### src/rtl/ex_reg_if.sv
// ex_reg_if: ID/EX input bundle and EX/MEM output bundle of the EX stage.
// master drives id_* and observes ex_*; slave is the EX stage itself.
interface ex_reg_if;
  logic [29:0] id_pc;
  logic        id_en_;
  logic [3:0]  id_alu_op;
  logic [31:0] id_alu_in_0;
  logic [31:0] id_alu_in_1;
  logic        id_br_flag;
  logic [1:0]  id_mem_op;
  logic [31:0] id_mem_wr_data;
  logic [1:0]  id_ctrl_op;
  logic [4:0]  id_dst_addr;
  logic        id_gpr_we_;
  logic [2:0]  id_exp_code;

  logic        ex_busy;
  logic [29:0] ex_pc;
  logic        ex_en_;
  logic        ex_br_flag;
  logic [1:0]  ex_mem_op;
  logic [31:0] ex_mem_wr_data;
  logic [1:0]  ex_ctrl_op;
  logic [4:0]  ex_dst_addr;
  logic        ex_gpr_we_;
  logic [2:0]  ex_exp_code;
  logic [31:0] ex_out;

  modport master (
    output id_pc, id_en_, id_alu_op,
    output id_alu_in_0, id_alu_in_1,
    output id_br_flag, id_mem_op,
    output id_mem_wr_data, id_ctrl_op,
    output id_dst_addr, id_gpr_we_,
    output id_exp_code,
    input  ex_busy, ex_pc, ex_en_,
    input  ex_br_flag, ex_mem_op,
    input  ex_mem_wr_data, ex_ctrl_op,
    input  ex_dst_addr, ex_gpr_we_,
    input  ex_exp_code, ex_out
  );

  modport slave (
    input  id_pc, id_en_, id_alu_op,
    input  id_alu_in_0, id_alu_in_1,
    input  id_br_flag, id_mem_op,
    input  id_mem_wr_data, id_ctrl_op,
    input  id_dst_addr, id_gpr_we_,
    input  id_exp_code,
    output ex_busy, ex_pc, ex_en_,
    output ex_br_flag, ex_mem_op,
    output ex_mem_wr_data, ex_ctrl_op,
    output ex_dst_addr, ex_gpr_we_,
    output ex_exp_code, ex_out
  );
endinterface

### src/rtl/ex_reg.sv
// ex_reg: EX stage ALU, iterative multiplier and EX/MEM register.
// Ports: clk, reset (async low), stall, flush, bus (ex_reg_if.slave);
// `EX_FWD_EN adds ex_fwd_data (ALU result for ID forwarding).
module ex_reg #(
  parameter int MUL_STEP = 1
) (
  input logic clk,
  input logic reset,
  input logic stall,
  input logic flush,
  ex_reg_if.slave bus
`ifdef EX_FWD_EN
  ,
  output logic [31:0] ex_fwd_data
`endif
);

  localparam logic ENABLE   = 1'b1;
  localparam logic DISABLE  = 1'b0;
  localparam logic ENABLE_  = 1'b0;
  localparam logic DISABLE_ = 1'b1;

  localparam logic [3:0] OP_NOP  = 4'h0;
  localparam logic [3:0] OP_AND  = 4'h1;
  localparam logic [3:0] OP_OR   = 4'h2;
  localparam logic [3:0] OP_XOR  = 4'h3;
  localparam logic [3:0] OP_ADDS = 4'h4;
  localparam logic [3:0] OP_ADDU = 4'h5;
  localparam logic [3:0] OP_SUBS = 4'h6;
  localparam logic [3:0] OP_SUBU = 4'h7;
  localparam logic [3:0] OP_SHRL = 4'h8;
  localparam logic [3:0] OP_SHLL = 4'h9;
  localparam logic [3:0] OP_MUL  = 4'ha;

  localparam logic [1:0] MEM_OP_NOP  = 2'h0;
  localparam logic [1:0] CTRL_OP_NOP = 2'h0;
  localparam logic [2:0] EXP_NO_EXP  = 3'h0;
  localparam logic [2:0] EXP_OVF     = 3'h3;

  localparam logic [4:0] CNT_INIT = 5'(32 / MUL_STEP - 1);

  typedef enum logic [1:0] {
    IDLE, BUSY, DONE
  } state_t;

  typedef struct packed {
    logic [29:0] pc;
    logic        en_;
    logic        br_flag;
    logic [1:0]  mem_op;
    logic [31:0] wr_data;
    logic [1:0]  ctrl_op;
    logic [4:0]  dst;
    logic        gpr_we_;
    logic [2:0]  exp_code;
    logic [31:0] out;
  } exmem_t;

  localparam exmem_t EXM_RST = '{
    pc: '0, en_: DISABLE_, br_flag: DISABLE,
    mem_op: MEM_OP_NOP, wr_data: '0,
    ctrl_op: CTRL_OP_NOP, dst: '0,
    gpr_we_: DISABLE_, exp_code: EXP_NO_EXP,
    out: '0
  };

  state_t      state_q, state_d;
  logic [4:0]  cnt_q, cnt_d;
  logic [31:0] mcand_q, mcand_d;
  logic [31:0] mplier_q, mplier_d;
  logic [31:0] prod_q, prod_d;
  exmem_t      exm_q, exm_d;

  logic [31:0] in0, in1, alu_res;
  logic [31:0] st_mc, st_mp, st_pr;
  logic        ovf, mul_req, busy;

  assign in0 = bus.id_alu_in_0;
  assign in1 = bus.id_alu_in_1;

  assign mul_req = (bus.id_en_ == ENABLE_)
                && (bus.id_alu_op == OP_MUL);

  // Gated by reset so a held MUL request does not
  // raise busy while the stage is being reset.
  assign busy = reset
             && (((state_q == IDLE) && mul_req)
              || (state_q == BUSY));

  always_comb begin
    alu_res = '0;
    ovf     = 1'b0;
    case (bus.id_alu_op)
      OP_NOP:  alu_res = in0;
      OP_AND:  alu_res = in0 & in1;
      OP_OR:   alu_res = in0 | in1;
      OP_XOR:  alu_res = in0 ^ in1;
      OP_ADDS: begin
        alu_res = in0 + in1;
        ovf = (in0[31] == in1[31])
           && (alu_res[31] != in0[31]);
      end
      OP_ADDU: alu_res = in0 + in1;
      OP_SUBS: begin
        alu_res = in0 - in1;
        ovf = (in0[31] != in1[31])
           && (alu_res[31] != in0[31]);
      end
      OP_SUBU: alu_res = in0 - in1;
      OP_SHRL: alu_res = in0 >> in1[4:0];
      OP_SHLL: alu_res = in0 << in1[4:0];
      // Product is only valid once the FSM reaches DONE.
      OP_MUL:  alu_res = (state_q == DONE) ? prod_q : '0;
      default: alu_res = '0;
    endcase
  end

  // MUL_STEP shift-add iterations; low 32 bits suffice.
  always_comb begin
    st_mc = mcand_q;
    st_mp = mplier_q;
    st_pr = prod_q;
    for (int i = 0; i < MUL_STEP; i++) begin
      if (st_mp[0]) st_pr = st_pr + st_mc;
      st_mc = st_mc << 1;
      st_mp = st_mp >> 1;
    end
  end

  always_comb begin
    state_d  = state_q;
    cnt_d    = cnt_q;
    mcand_d  = mcand_q;
    mplier_d = mplier_q;
    prod_d   = prod_q;
    unique case (state_q)
      IDLE: begin
        if (mul_req && !flush) begin
          state_d  = BUSY;
          cnt_d    = CNT_INIT;
          mcand_d  = in0;
          mplier_d = in1;
          prod_d   = '0;
        end
      end
      BUSY: begin
        if (flush) begin
          state_d = IDLE;
        end else begin
          mcand_d  = st_mc;
          mplier_d = st_mp;
          prod_d   = st_pr;
          if (cnt_q == 5'd0) state_d = DONE;
          else cnt_d = cnt_q - 5'd1;
        end
      end
      DONE: begin
        if (flush || !stall) state_d = IDLE;
      end
      default: state_d = IDLE;
    endcase
  end

  always_comb begin
    exm_d = exm_q;
    if (flush) begin
      exm_d = EXM_RST;
    end else if (!stall) begin
      if (busy) begin
        exm_d = EXM_RST;
      end else begin
        exm_d.pc       = bus.id_pc;
        exm_d.en_      = bus.id_en_;
        exm_d.br_flag  = bus.id_br_flag;
        exm_d.mem_op   = bus.id_mem_op;
        exm_d.wr_data  = bus.id_mem_wr_data;
        exm_d.ctrl_op  = bus.id_ctrl_op;
        exm_d.dst      = bus.id_dst_addr;
        exm_d.out      = alu_res;
        exm_d.exp_code = ovf ? EXP_OVF
                             : bus.id_exp_code;
        exm_d.gpr_we_  = (bus.id_en_ == DISABLE_)
                      || ovf ? DISABLE_
                             : bus.id_gpr_we_;
      end
    end
  end

  always_ff @(posedge clk or negedge reset) begin
    if (!reset) begin
      state_q  <= IDLE;
      cnt_q    <= '0;
      mcand_q  <= '0;
      mplier_q <= '0;
      prod_q   <= '0;
      exm_q    <= EXM_RST;
    end else begin
      state_q  <= state_d;
      cnt_q    <= cnt_d;
      mcand_q  <= mcand_d;
      mplier_q <= mplier_d;
      prod_q   <= prod_d;
      exm_q    <= exm_d;
    end
  end

  assign bus.ex_busy        = busy;
  assign bus.ex_pc          = exm_q.pc;
  assign bus.ex_en_         = exm_q.en_;
  assign bus.ex_br_flag     = exm_q.br_flag;
  assign bus.ex_mem_op      = exm_q.mem_op;
  assign bus.ex_mem_wr_data = exm_q.wr_data;
  assign bus.ex_ctrl_op     = exm_q.ctrl_op;
  assign bus.ex_dst_addr    = exm_q.dst;
  assign bus.ex_gpr_we_     = exm_q.gpr_we_;
  assign bus.ex_exp_code    = exm_q.exp_code;
  assign bus.ex_out         = exm_q.out;

`ifdef EX_FWD_EN
  assign ex_fwd_data = (busy || bus.id_en_ == DISABLE_)
                     ? '0 : alu_res;
`endif

endmodule
### src/flat_wrapper.sv
// flat-port wrapper written by rule: the top's interface ports become plain ports
module ex_reg_flat 
#(
  parameter int MUL_STEP = 1
)
  (clk, reset, stall, flush, bus_id_pc, bus_id_en_, bus_id_alu_op, bus_id_alu_in_0, bus_id_alu_in_1, bus_id_br_flag, bus_id_mem_op, bus_id_mem_wr_data, bus_id_ctrl_op, bus_id_dst_addr, bus_id_gpr_we_, bus_id_exp_code, bus_ex_busy, bus_ex_pc, bus_ex_en_, bus_ex_br_flag, bus_ex_mem_op, bus_ex_mem_wr_data, bus_ex_ctrl_op, bus_ex_dst_addr, bus_ex_gpr_we_, bus_ex_exp_code, bus_ex_out);
  ex_reg_if bus_i ();
  input logic clk;
  input logic reset;
  input logic stall;
  input logic flush;
  input wire logic [$bits(bus_i.id_pc)-1:0] bus_id_pc;
  input wire logic [$bits(bus_i.id_en_)-1:0] bus_id_en_;
  input wire logic [$bits(bus_i.id_alu_op)-1:0] bus_id_alu_op;
  input wire logic [$bits(bus_i.id_alu_in_0)-1:0] bus_id_alu_in_0;
  input wire logic [$bits(bus_i.id_alu_in_1)-1:0] bus_id_alu_in_1;
  input wire logic [$bits(bus_i.id_br_flag)-1:0] bus_id_br_flag;
  input wire logic [$bits(bus_i.id_mem_op)-1:0] bus_id_mem_op;
  input wire logic [$bits(bus_i.id_mem_wr_data)-1:0] bus_id_mem_wr_data;
  input wire logic [$bits(bus_i.id_ctrl_op)-1:0] bus_id_ctrl_op;
  input wire logic [$bits(bus_i.id_dst_addr)-1:0] bus_id_dst_addr;
  input wire logic [$bits(bus_i.id_gpr_we_)-1:0] bus_id_gpr_we_;
  input wire logic [$bits(bus_i.id_exp_code)-1:0] bus_id_exp_code;
  output wire logic [$bits(bus_i.ex_busy)-1:0] bus_ex_busy;
  output wire logic [$bits(bus_i.ex_pc)-1:0] bus_ex_pc;
  output wire logic [$bits(bus_i.ex_en_)-1:0] bus_ex_en_;
  output wire logic [$bits(bus_i.ex_br_flag)-1:0] bus_ex_br_flag;
  output wire logic [$bits(bus_i.ex_mem_op)-1:0] bus_ex_mem_op;
  output wire logic [$bits(bus_i.ex_mem_wr_data)-1:0] bus_ex_mem_wr_data;
  output wire logic [$bits(bus_i.ex_ctrl_op)-1:0] bus_ex_ctrl_op;
  output wire logic [$bits(bus_i.ex_dst_addr)-1:0] bus_ex_dst_addr;
  output wire logic [$bits(bus_i.ex_gpr_we_)-1:0] bus_ex_gpr_we_;
  output wire logic [$bits(bus_i.ex_exp_code)-1:0] bus_ex_exp_code;
  output wire logic [$bits(bus_i.ex_out)-1:0] bus_ex_out;
  assign bus_i.id_pc = bus_id_pc;
  assign bus_i.id_en_ = bus_id_en_;
  assign bus_i.id_alu_op = bus_id_alu_op;
  assign bus_i.id_alu_in_0 = bus_id_alu_in_0;
  assign bus_i.id_alu_in_1 = bus_id_alu_in_1;
  assign bus_i.id_br_flag = bus_id_br_flag;
  assign bus_i.id_mem_op = bus_id_mem_op;
  assign bus_i.id_mem_wr_data = bus_id_mem_wr_data;
  assign bus_i.id_ctrl_op = bus_id_ctrl_op;
  assign bus_i.id_dst_addr = bus_id_dst_addr;
  assign bus_i.id_gpr_we_ = bus_id_gpr_we_;
  assign bus_i.id_exp_code = bus_id_exp_code;
  assign bus_ex_busy = bus_i.ex_busy;
  assign bus_ex_pc = bus_i.ex_pc;
  assign bus_ex_en_ = bus_i.ex_en_;
  assign bus_ex_br_flag = bus_i.ex_br_flag;
  assign bus_ex_mem_op = bus_i.ex_mem_op;
  assign bus_ex_mem_wr_data = bus_i.ex_mem_wr_data;
  assign bus_ex_ctrl_op = bus_i.ex_ctrl_op;
  assign bus_ex_dst_addr = bus_i.ex_dst_addr;
  assign bus_ex_gpr_we_ = bus_i.ex_gpr_we_;
  assign bus_ex_exp_code = bus_i.ex_exp_code;
  assign bus_ex_out = bus_i.ex_out;
  ex_reg #(.MUL_STEP(MUL_STEP)) u_core (.clk(clk), .reset(reset), .stall(stall), .flush(flush), .bus(bus_i));
endmodule
### config.mk
export PLATFORM = ihp-sg13g2
export DESIGN_NAME = ex_reg_flat
export DESIGN_NICKNAME = d
export VERILOG_FILES = /design/src/rtl/ex_reg_if.sv /design/src/rtl/ex_reg.sv /design/src/flat_wrapper.sv
export SDC_FILE = /design/constraint.sdc
export NUM_CORES = 1
export LEC_CHECK = 0
export ABC_AREA = 1
export ABC_CLOCK_PERIOD_IN_PS = 6600
export BUFFER_PORTS_ARGS = -buffer_cell sg13g2_buf_1
export CAP_MARGIN = 40
export CORE_UTILIZATION = 55
export DETAILED_ROUTE_END_ITERATION = 8
export PLACE_DENSITY = 0.87
export SLEW_MARGIN = 20
export SYNTH_ARGS = -nofsm -noshare
export SYNTH_HDL_FRONTEND = slang
export SYNTH_SLANG_ARGS = --single-unit
### constraint.sdc
create_clock -name clk -period 6.6 [get_ports clk]
set_input_delay 0.33 -clock clk [delete_from_list [all_inputs] [get_ports clk]]
set_output_delay 0.33 -clock clk [all_outputs]
set_load 0.01 [all_outputs]
==> impl_metrics.ini, run 1 <==
[outcome]
status = complete, no violations

[floorplanning]
die_h_um = 276
coreArea_um2 = 57270
pin_count = 259
die_w_um = 276
start_util_pct = 55.78
n_tap_cell = 0
fp.dieArea_um2 = 76180
num_rows = 63

[clock_tree]
clk_latency_ps = 310
clockBufferDepth = 3
cts_tree = built
cts_hold_buf = 0
cts_root_buf = buf_8
cts_resized = 0
cts_buffers = 32
cts_setup_buffers = 0
clkTransAtPathRegs_ps = 30
cts.sinks = 212
ctsHtreeMaxLevel = 2

[drt]
drtIter0Drc = 2043
routed_wl_um = 93160
antenna_left = 0
wl_per_cell_um = 30.14
drc = 0
num_vias = 20833
dr.pass1.iters = 6
vias_per_cell = 6.740

[job]
maxCapViolCount = 0

[worst_hold_path]
whs_path_depth = 3
hold_end = u_core.bus.ex_dst_addr[4]
hold_path_class = primary input to flip-flop
min-delay-start = bus_id_dst_addr[4]

[global_route]
grt_pass1_wl_um = 137900
grt_util_all_layers_pct = 15.55
grt_pass1_vias = 19054
overflow = 0
antenna_found_initial = 0
grt_max_degree = 9

[yosys]
synth_area_per_cell_um2 = 11.55
yosys_warnings = 1
synth_area_um2 = 31940
synthCells = 2765
synthMuxAreaShare_pct = 2.556
ys_types = 33
synth_xor_area_share_pct = 1.136
synth-simple-area-share_pct = 30.28
synth_compound_area_share_pct = 20.87
synth.net_count = 2914
ys_seq_elements = 212
synth_comb_area_leader = simple AND/OR/NAND/NOR gates
ys_seq_area_share_pct = 32.51

[critical_path]
crit_top_cell = nand2_2
cp.arrival_ps = 3410
slowest_stage = o21ai_1
slowest_delay_ps = 310
reg2reg_from = u_core.mcand_q[0]
critical_path_required_ps = 6790
critPathCaptureType = flip-flop
crit_type = flip-flop to flip-flop
start_kind = flip-flop
rrSetupSlack_ps = 3380
cp_max_fo = 3
crit_family = simple AND/OR/NAND/NOR gates
worstReg2RegEnd = u_core.prod_q[30]
ff2ff_path_depth = 36
path_buf_inv = 0

[place]
place_ws_ps = 3361
place_hpwl_um = 76890
portBuffers = 258
gp_congestion = 0.6737

[sta]
setup_viol = 0
setup_ws_ps = 3380
worstMarginPinSlew_ps = 679.0
finalHoldViolations = 0
fin_skew_ps = 12.88
period_share_pct = 48.79
fmax_ghz = 0.3105
fin_setup_tns_ps = 0
rsz0062_at_grt = false
slew-limit-headroom_pct = 72.92
slew_viol_final = 0
drv_fanout = 0
layout_min_cycle_time_ps = 3220

[pwr]
ir_drop_uv = 4883
p_leak_nw = 1569
cellPowerDensity_nw_per_um2 = 140.2

[finish]
diodes = 0
nNetsFinal = 3240
drive_above_1_share_pct = 5.403
synthToLayoutAreaGrowth_pct = 9.605
## where the power goes
group,internal (W),switching [W]
clock network,0.000669,0.000382
registers,0.00219,0.000162
logic,0.000496,0.00100
## layer usage
layer | track usage (%) | wire length, µm | part of all wire (%)
Metal2 | 36.75 | 39590 | 42
Metal3 | 23.38 | 39780 | 43
Metal4 | 3.857 | 13480 | 14
Metal5 | 0 | 312 | 0.33
## kinds of logic after synthesis
kind of cell | Yosys count
xor gates and xnor gates | 25
DFF | 212
buffers and inverters | 591
and+or+nand+nor | 1191
AOI/OAI and AO/OA | 701
muxes | 45
## tightest hold or removal path, delay by kind of cell
family	cells	cell delay, ps
compound gates	1	50
buf+inv	2	80
## Yosys cell counts, drive strengths merged
cell,count,area (µm²)
nand2,605,4736
inv,414,2304
o21ai,316,2867
nor2,313,2304
a21oi,296,2685
dfrbpq,212,10390
buf,175,1706
nand3,139,1261
mux2,45,816.5
nand2b,39,381.0
a21o,37,469.9
a22oi,30,325.5
nor3,23,208.7
a221oi,22,319.3
xnor2,22,319.3
nor4,17,185.1
nand3b,14,177.8
nand4,14,152.4
nor2b,13,117.9
and2,8,72.58
and3,6,76.20
xor2,3,43.55
dlygate4sd1,1,14.52
dlygate4sd2,1,14.52
## cell type report
cell class,count,area (µm²)
fill,3102,22260
multi-input combinational,1962,17520
sequential,212,10390
inverter,414,2304
clock inverter,1,10.89
clock buffer,33,1388
timing repair buffer,469,3404
## how the worst max path moves through the flow
stage	start	to	slack, ps	cells after the start
finish	u_core.mcand_q[0]	u_core.prod_q[30]	3380	36
global route	u_core.mcand_q[0]	u_core.prod_q[30]	3170	36
CTS	u_core.mcand_q[0]	u_core.prod_q[30]	3490	36
detailed placement	bus_id_alu_in_0[1]	u_core.bus.ex_exp_code[1]	3360	37
global placement	bus_id_alu_in_0[1]	u_core.bus.ex_exp_code[1]	3570	37
floorplan	bus_id_alu_in_0[1]	u_core.bus.ex_exp_code[0]	3970	37
## placed cells by master, fill, tap and decap left out, drive strengths merged
master	instances
a21oi	296
a21o	37
nor2b	13
xnor2	22
nand3b	14
nor3	23
nand3	139
and2	8
inv	415
a22oi	30
xor2	3
nand2	605
and3	6
nor4	17
o21ai	316
buf	502
mux2	45
nor2	313
nand4	14
a221oi	22
nand2b	39
dfrbpq	212
## state kept, by name (all words and copies together) (netlist names), 3 cells and up
name                       cells
u_core.bus.ex_mem_wr_data     32
u_core.bus.ex_out             32
u_core.mcand_q                32
u_core.mplier_q               32
u_core.prod_q                 32
u_core.bus.ex_pc              30
u_core.bus.ex_dst_addr         5
u_core.cnt_q                   5
u_core.bus.ex_exp_code         3
## stage by stage
| stage | utilization [%] | std cells | hold slack (ps) | power [W] | area [µm²] |
|---|---|---|---|---|---|
| detailed placement | 58.70 | 3057 | 279.9 | 0.003804 | 33610 |
| CTS | 61.14 | 3091 | 167.3 | 0.004859 | 35010 |
| finish | 61.14 | 3091 | 193.0 | 0.004907 | 35010 |
| floorplan | - | 2765 | 268.5 | 0.003359 | 31940 |
| global placement | 58.70 | 3057 | 276.5 | 0.003726 | 33610 |
| global route | 61.14 | 3091 | 168.7 | 0.005126 | 35010 |
Power figures use the tool's default switching activity.
==> run 2: changes to the inputs <==
--- a/config.mk
+++ b/config.mk
@@ -6,7 +6,7 @@
 export NUM_CORES = 1
 export LEC_CHECK = 0
 export ABC_AREA = 1
-export ABC_CLOCK_PERIOD_IN_PS = 6600
+export ABC_CLOCK_PERIOD_IN_PS = 3300
 export BUFFER_PORTS_ARGS = -buffer_cell sg13g2_buf_1
 export CAP_MARGIN = 40
 export CORE_UTILIZATION = 55
==> constraint.sdc (replaced) <==
create_clock -name clk -period 3.3 [get_ports clk]
set_input_delay 0.165 -clock clk [delete_from_list [all_inputs] [get_ports clk]]
set_output_delay 0.165 -clock clk [all_outputs]
set_load 0.01 [all_outputs]
==> run 2 against run 1 <==
  * Clock skew down 3.6 ps
  * Die area unchanged
  * Global-route usage about the same
  * Sequential cell count unchanged
  * Non-clock buffer count increased by 10
  * Sequential share of layout area decreased by 0.083 points
  * Register-to-register slack worse by 3000 ps
  * Power grew 100%
  * First-iteration DRC count up 4.7%
  * Routed wire length up 0.62%
  * Critical endpoint is now u_core.prod_q[31]
  * Largest power group unchanged
==> impl_metrics.ini, run 2 (synthesis results as in run 1) <==
[global_route]
grt_max_degree = 9
use_metal4_pct = 4.237
grt_pass1_wl_um = 138200
metal3_usage_pct = 23.34
top_usage_layer = Metal2
use_metal2_pct = 36.57
antenna_found_initial = 0
grt_util_all_layers_pct = 15.60
overflow = 0
grt_pass1_vias = 19147

[floorplanning]
coreArea_um2 = 57270
die_h_um = 276
start_util_pct = 55.78
pin_count = 259
fp.dieArea_um2 = 76180
num_rows = 63
die_w_um = 276
n_tap_cell = 0

[finish]
drive_above_1_share_pct = 5.480
fin_area_um2 = 35110
layout_common_cells = nand2_1, buf_1, inv_1
layout_commonest_cell = nand2_1
synthToLayoutAreaGrowth_pct = 9.912
layoutNonFillerInstCount = 3102
diodes = 0
nNetsFinal = 3250
final_util_pct = 61.31

[critical_path]
critical_path_required_ps = 3480
critPathCaptureType = flip-flop
slowest_delay_ps = 220
cp_max_fo = 4
start_kind = flip-flop
crit_top_cell = nand2_2
crit_type = flip-flop to flip-flop
cp.arrival_ps = 3150
slowest_stage = dfrbpq_1

[sta]
fmax_ghz = 0.3367
finalHoldViolations = 0
rsz0062_at_grt = false
fin_setup_tns_ps = 0
period_share_pct = 90.01
layout_min_cycle_time_ps = 2970
setup_ws_ps = 329.6
fin_skew_ps = 9.317
slew_viol_final = 0
drv_fanout = 0
slew-limit-headroom_pct = 79.39
setup_viol = 0
worstMarginPinSlew_ps = 516.8

[place]
place_ws_ps = 251.9
portBuffers = 258
place_hpwl_um = 76580
placed_cell_area_um2 = 33680
gp_congestion = 0.6467
dp.cells = 3066

[worst_hold_path]
hold_path_class = primary input to flip-flop

[drt]
routed_wl_um = 93740
vias_per_cell = 6.763
drtIter0Drc = 2139
drc = 0
num_vias = 20978
wl_metal4_um = 13850
wl_metal3_um = 39710
wl_per_cell_um = 30.22
antenna_left = 0
dr.pass1.iters = 5
metal2Wirelength_um = 39720

[clock_tree]
clkTransAtPathRegs_ps = 30
cts.sinks = 212
cts_buffers = 32
cts_hold_buf = 0
cts_tree = built
clk_latency_ps = 310
ctsHtreeMaxLevel = 2
cts_root_buf = buf_8
clockBufferDepth = 3

[pwr]
p_leak_nw = 1569
ir_drop_uv = 7736
cellPowerDensity_nw_per_um2 = 279.8

[outcome]
status = complete, no violations

[job]
maxCapViolCount = 0
==> run 2: cell types whose count changed in the layout (fill, tap and decap cells not counted) <==
cell     delta
buf_1       +8
buf_2       +2
buf_8       +1
inv_1       +1
inv_4       -1
nand2_1     -1
nand2_2     +1
==> run 2: layout make-up <==
cell class / instances / area, µm²
clock buffers: 34 / 1412
clock inverters: 1 / 5.443
fillers: 3097 / 22160
inverters: 414 / 2304
multi-input cells: 1962 / 17520
flip-flops and latches: 212 / 10390
repair buffers: 479 / 3480
==> run 2: worst paths after layout <==
path                                  startpoint                        to  slack, ps  cells after the start
max reg2reg                    u_core.mcand_q[1]         u_core.prod_q[31]        330                     37
min in group asynchronous                  reset         u_core.mcand_q[4]        450                      2
max                            u_core.mcand_q[1]         u_core.prod_q[31]        330                     37
max in group asynchronous                  reset      u_core.bus.ex_pc[29]       1680                      7
min                            bus_id_ctrl_op[1]  u_core.bus.ex_ctrl_op[1]         30                      3
min reg2reg                u_core.bus.ex_br_flag     u_core.bus.ex_br_flag        290                      2
==> run 2: through the flow <==
stage               power [W]  hold WS, ps
floorplan            0.006718        262.0
global placement     0.007443        276.2
detailed placement   0.007576        279.0
CTS                  0.009718        4.924
global route          0.01026        5.264
finish               0.009822        25.97
==> run 2: where the power goes <==
part,internal (W),switching [W],total [W]
Combinational,0.000997,0.00200,0.00300
Clock,0.00136,0.000765,0.00212
Sequential,0.00439,0.000310,0.00470
Total,0.00674,0.00308,0.00982
==> run 2: routing by layer <==
| metal | vias up | part of all wire (%) |
|---|---|---|
| Metal3 | 1576 | 42 |
| Metal5 | - | 0.49 |
| Metal1 | 9748 | - |
| Metal4 | 66 | 15 |
| Metal2 | 9588 | 42 |
==> run 2: what timing repair did <==
item                       in CTS  in global routing
setup buffers                   0                  1
resized for setup               0                  1
setup endpoints to repair       0                  3
hold endpoints to repair        0                  0
==> run 2: worst max-delay path: cells and delay by family (launching register included) <==
kind                   cells  cell delay [ps]
AOI/OAI and AO/OA          2              170
buffers and inverters      1              130
DFF                        1              220
and+or+nand+nor           34             2330
==> run 3: changes to the inputs <==
--- a/config.mk
+++ b/config.mk
@@ -7,7 +7,7 @@
 export LEC_CHECK = 0
 export ABC_AREA = 1
 export ABC_CLOCK_PERIOD_IN_PS = 3300
-export BUFFER_PORTS_ARGS = -buffer_cell sg13g2_buf_1
+export BUFFER_PORTS_ARGS = -buffer_cell sg13g2_buf_2
 export CAP_MARGIN = 40
 export CORE_UTILIZATION = 55
 export DETAILED_ROUTE_END_ITERATION = 8
==> run 3 against run 2 <==
  * Routed wire length decreased by 1.5%
  * Clock power about the same
  * Largest cell class unchanged
  * Critical path depth did not move
  * Non-clock buffer count down 2
  * Critical endpoint unchanged
  * Largest power group unchanged
  * Die area did not move
  * Sequential share of layout area decreased by 0.37 points
==> impl_metrics.ini, run 3 (synthesis results as in run 1) <==
[job]
maxCapViolCount = 0

[pwr]
p_int_w = 0.006783
clockPowerShare_pct = 21.5
p_seq_share_pct = 47.8
p_leak_nw = 1552
swShare_pct = 30.93
cellPowerDensity_nw_per_um2 = 276.2
p_switching_w = 0.003038
ir_drop_uv = 7688
p_comb_share_pct = 30.7

[floorplanning]
fp.dieArea_um2 = 76180
die_h_um = 276
die_w_um = 276
coreArea_um2 = 57270
num_rows = 63
pin_count = 259
start_util_pct = 55.78
n_tap_cell = 0

[global_route]
grt_util_all_layers_pct = 15.40
grt_pass1_wl_um = 136900
antenna_found_initial = 0
overflow = 0
grt_pass1_vias = 19135
grt_max_degree = 9

[critical_path]
critPathLaunch = u_core.mcand_q[0]
slowest_delay_ps = 200
slowest_stage = dfrbpq_1
critPathCaptureType = flip-flop
start_kind = flip-flop
crit_top_cell = nand2_2
critical_path_required_ps = 3490
crit_type = flip-flop to flip-flop
cp.arrival_ps = 3140
cp_max_fo = 3
reg2reg_from = u_core.mcand_q[0]

[drt]
wl_metal4_um = 12830
num_vias = 20702
metal2Wirelength_um = 39200
wl_metal3_um = 39990
dr.pass1.iters = 5
drtIter0Drc = 2136
vias_per_cell = 6.678
drc = 0
routed_wl_um = 92330
antenna_left = 0
wl_per_cell_um = 29.78

[sta]
setup_ws_ps = 349.2
worstMarginPinSlew_ps = 606.5
finalHoldViolations = 0
drv_fanout = 0
slew-limit-headroom_pct = 75.81
period_share_pct = 89.42
setup_viol = 0
fin_skew_ps = 9.819
slew_viol_final = 0
fin_setup_tns_ps = 0
fmax_ghz = 0.3389
layout_min_cycle_time_ps = 2951
rsz0062_at_grt = false

[place]
place_hpwl_um = 76370
place_ws_ps = 274.2
dp.cells = 3064
gp_congestion = 0.6126
portBuffers = 258

[finish]
synthToLayoutAreaGrowth_pct = 11.31
layout_common_cells = nand2_1, inv_1, o21ai_1
layoutNonFillerInstCount = 3100
final_util_pct = 62.09
diodes = 0
drive_above_1_share_pct = 13.74
layout_commonest_cell = nand2_1
nNetsFinal = 3248

[clock_tree]
cts_tree = built
clockBufferDepth = 3
cts_buffers = 32
clkTransAtPathRegs_ps = 30
cts.sinks = 212
cts_root_buf = buf_8
clk_latency_ps = 310
ctsHtreeMaxLevel = 2

[worst_hold_path]
hold_path_class = primary input to flip-flop
min-delay-start = bus_id_pc[10]

[outcome]
status = complete, no violations
run 3: layer usage:
layer,vias up,share of wire (%),GRT usage [%]
Metal5,-,0.34,0
Metal4,44,14,3.166
Metal3,1429,43,23.56
Metal2,9494,42,36.53
Metal1,9735,-,-
run 3: metrics by stage:
stage	hold WS (ps)	power, W	area, µm²
5_1_grt	13.10	0.01026	35560
4_1_cts	13.45	0.009731	35550
3_5_place_dp	281.2	0.007617	34130
2_1_floorplan	262.0	0.006718	31940
3_3_place_gp	277.6	0.007478	34130
6_report	37.30	0.009823	35560
run 3: power groups by stage:
stage	Clock (W)	Combinational, W	Sequential, W
floorplan	0	0.00208	0.00463
detailed placement	0	0.00290	0.00471
global placement	0	0.00279	0.00469
CTS	0.00210	0.00294	0.00469
global route	0.00218	0.00334	0.00474
finish	0.00211	0.00302	0.00469
run 3: final cells by class:
class	instances	area (µm²)
clock buffers	34	1412
clock inverters	1	5.443
fillers	3097	21710
repair buffers	477	3932
multi-input cells	1962	17520
inverters	414	2304
flip-flops and latches	212	10390
run 3: what timing repair did:
item / CTS / global route
endpoints found under the setup margin: 0 / 2
resized for setup: 0 / 0
setup buffers: 0 / 1
hold buffers: 0 / 0
run 3: worst paths after layout:
path	slack (ps)	to	depth (start not counted)
max	350	u_core.prod_q[31]	37
min in group asynchronous	180	u_core.prod_q[11]	1
min reg2reg	290	u_core.bus.ex_pc[8]	2
max in group asynchronous	1910	u_core.bus.ex_pc[1]	6
max reg2reg	350	u_core.prod_q[31]	37
min	40	u_core.bus.ex_pc[10]	3
run 3: worst max-delay path, delay by kind of cell (launching register included):
family                 cells  cell delay [ps]
AND/OR/NAND/NOR           34             2330
flip-flops                 1              200
buffers and inverters      1              140
AO/OA/AOI/OAI              2              180
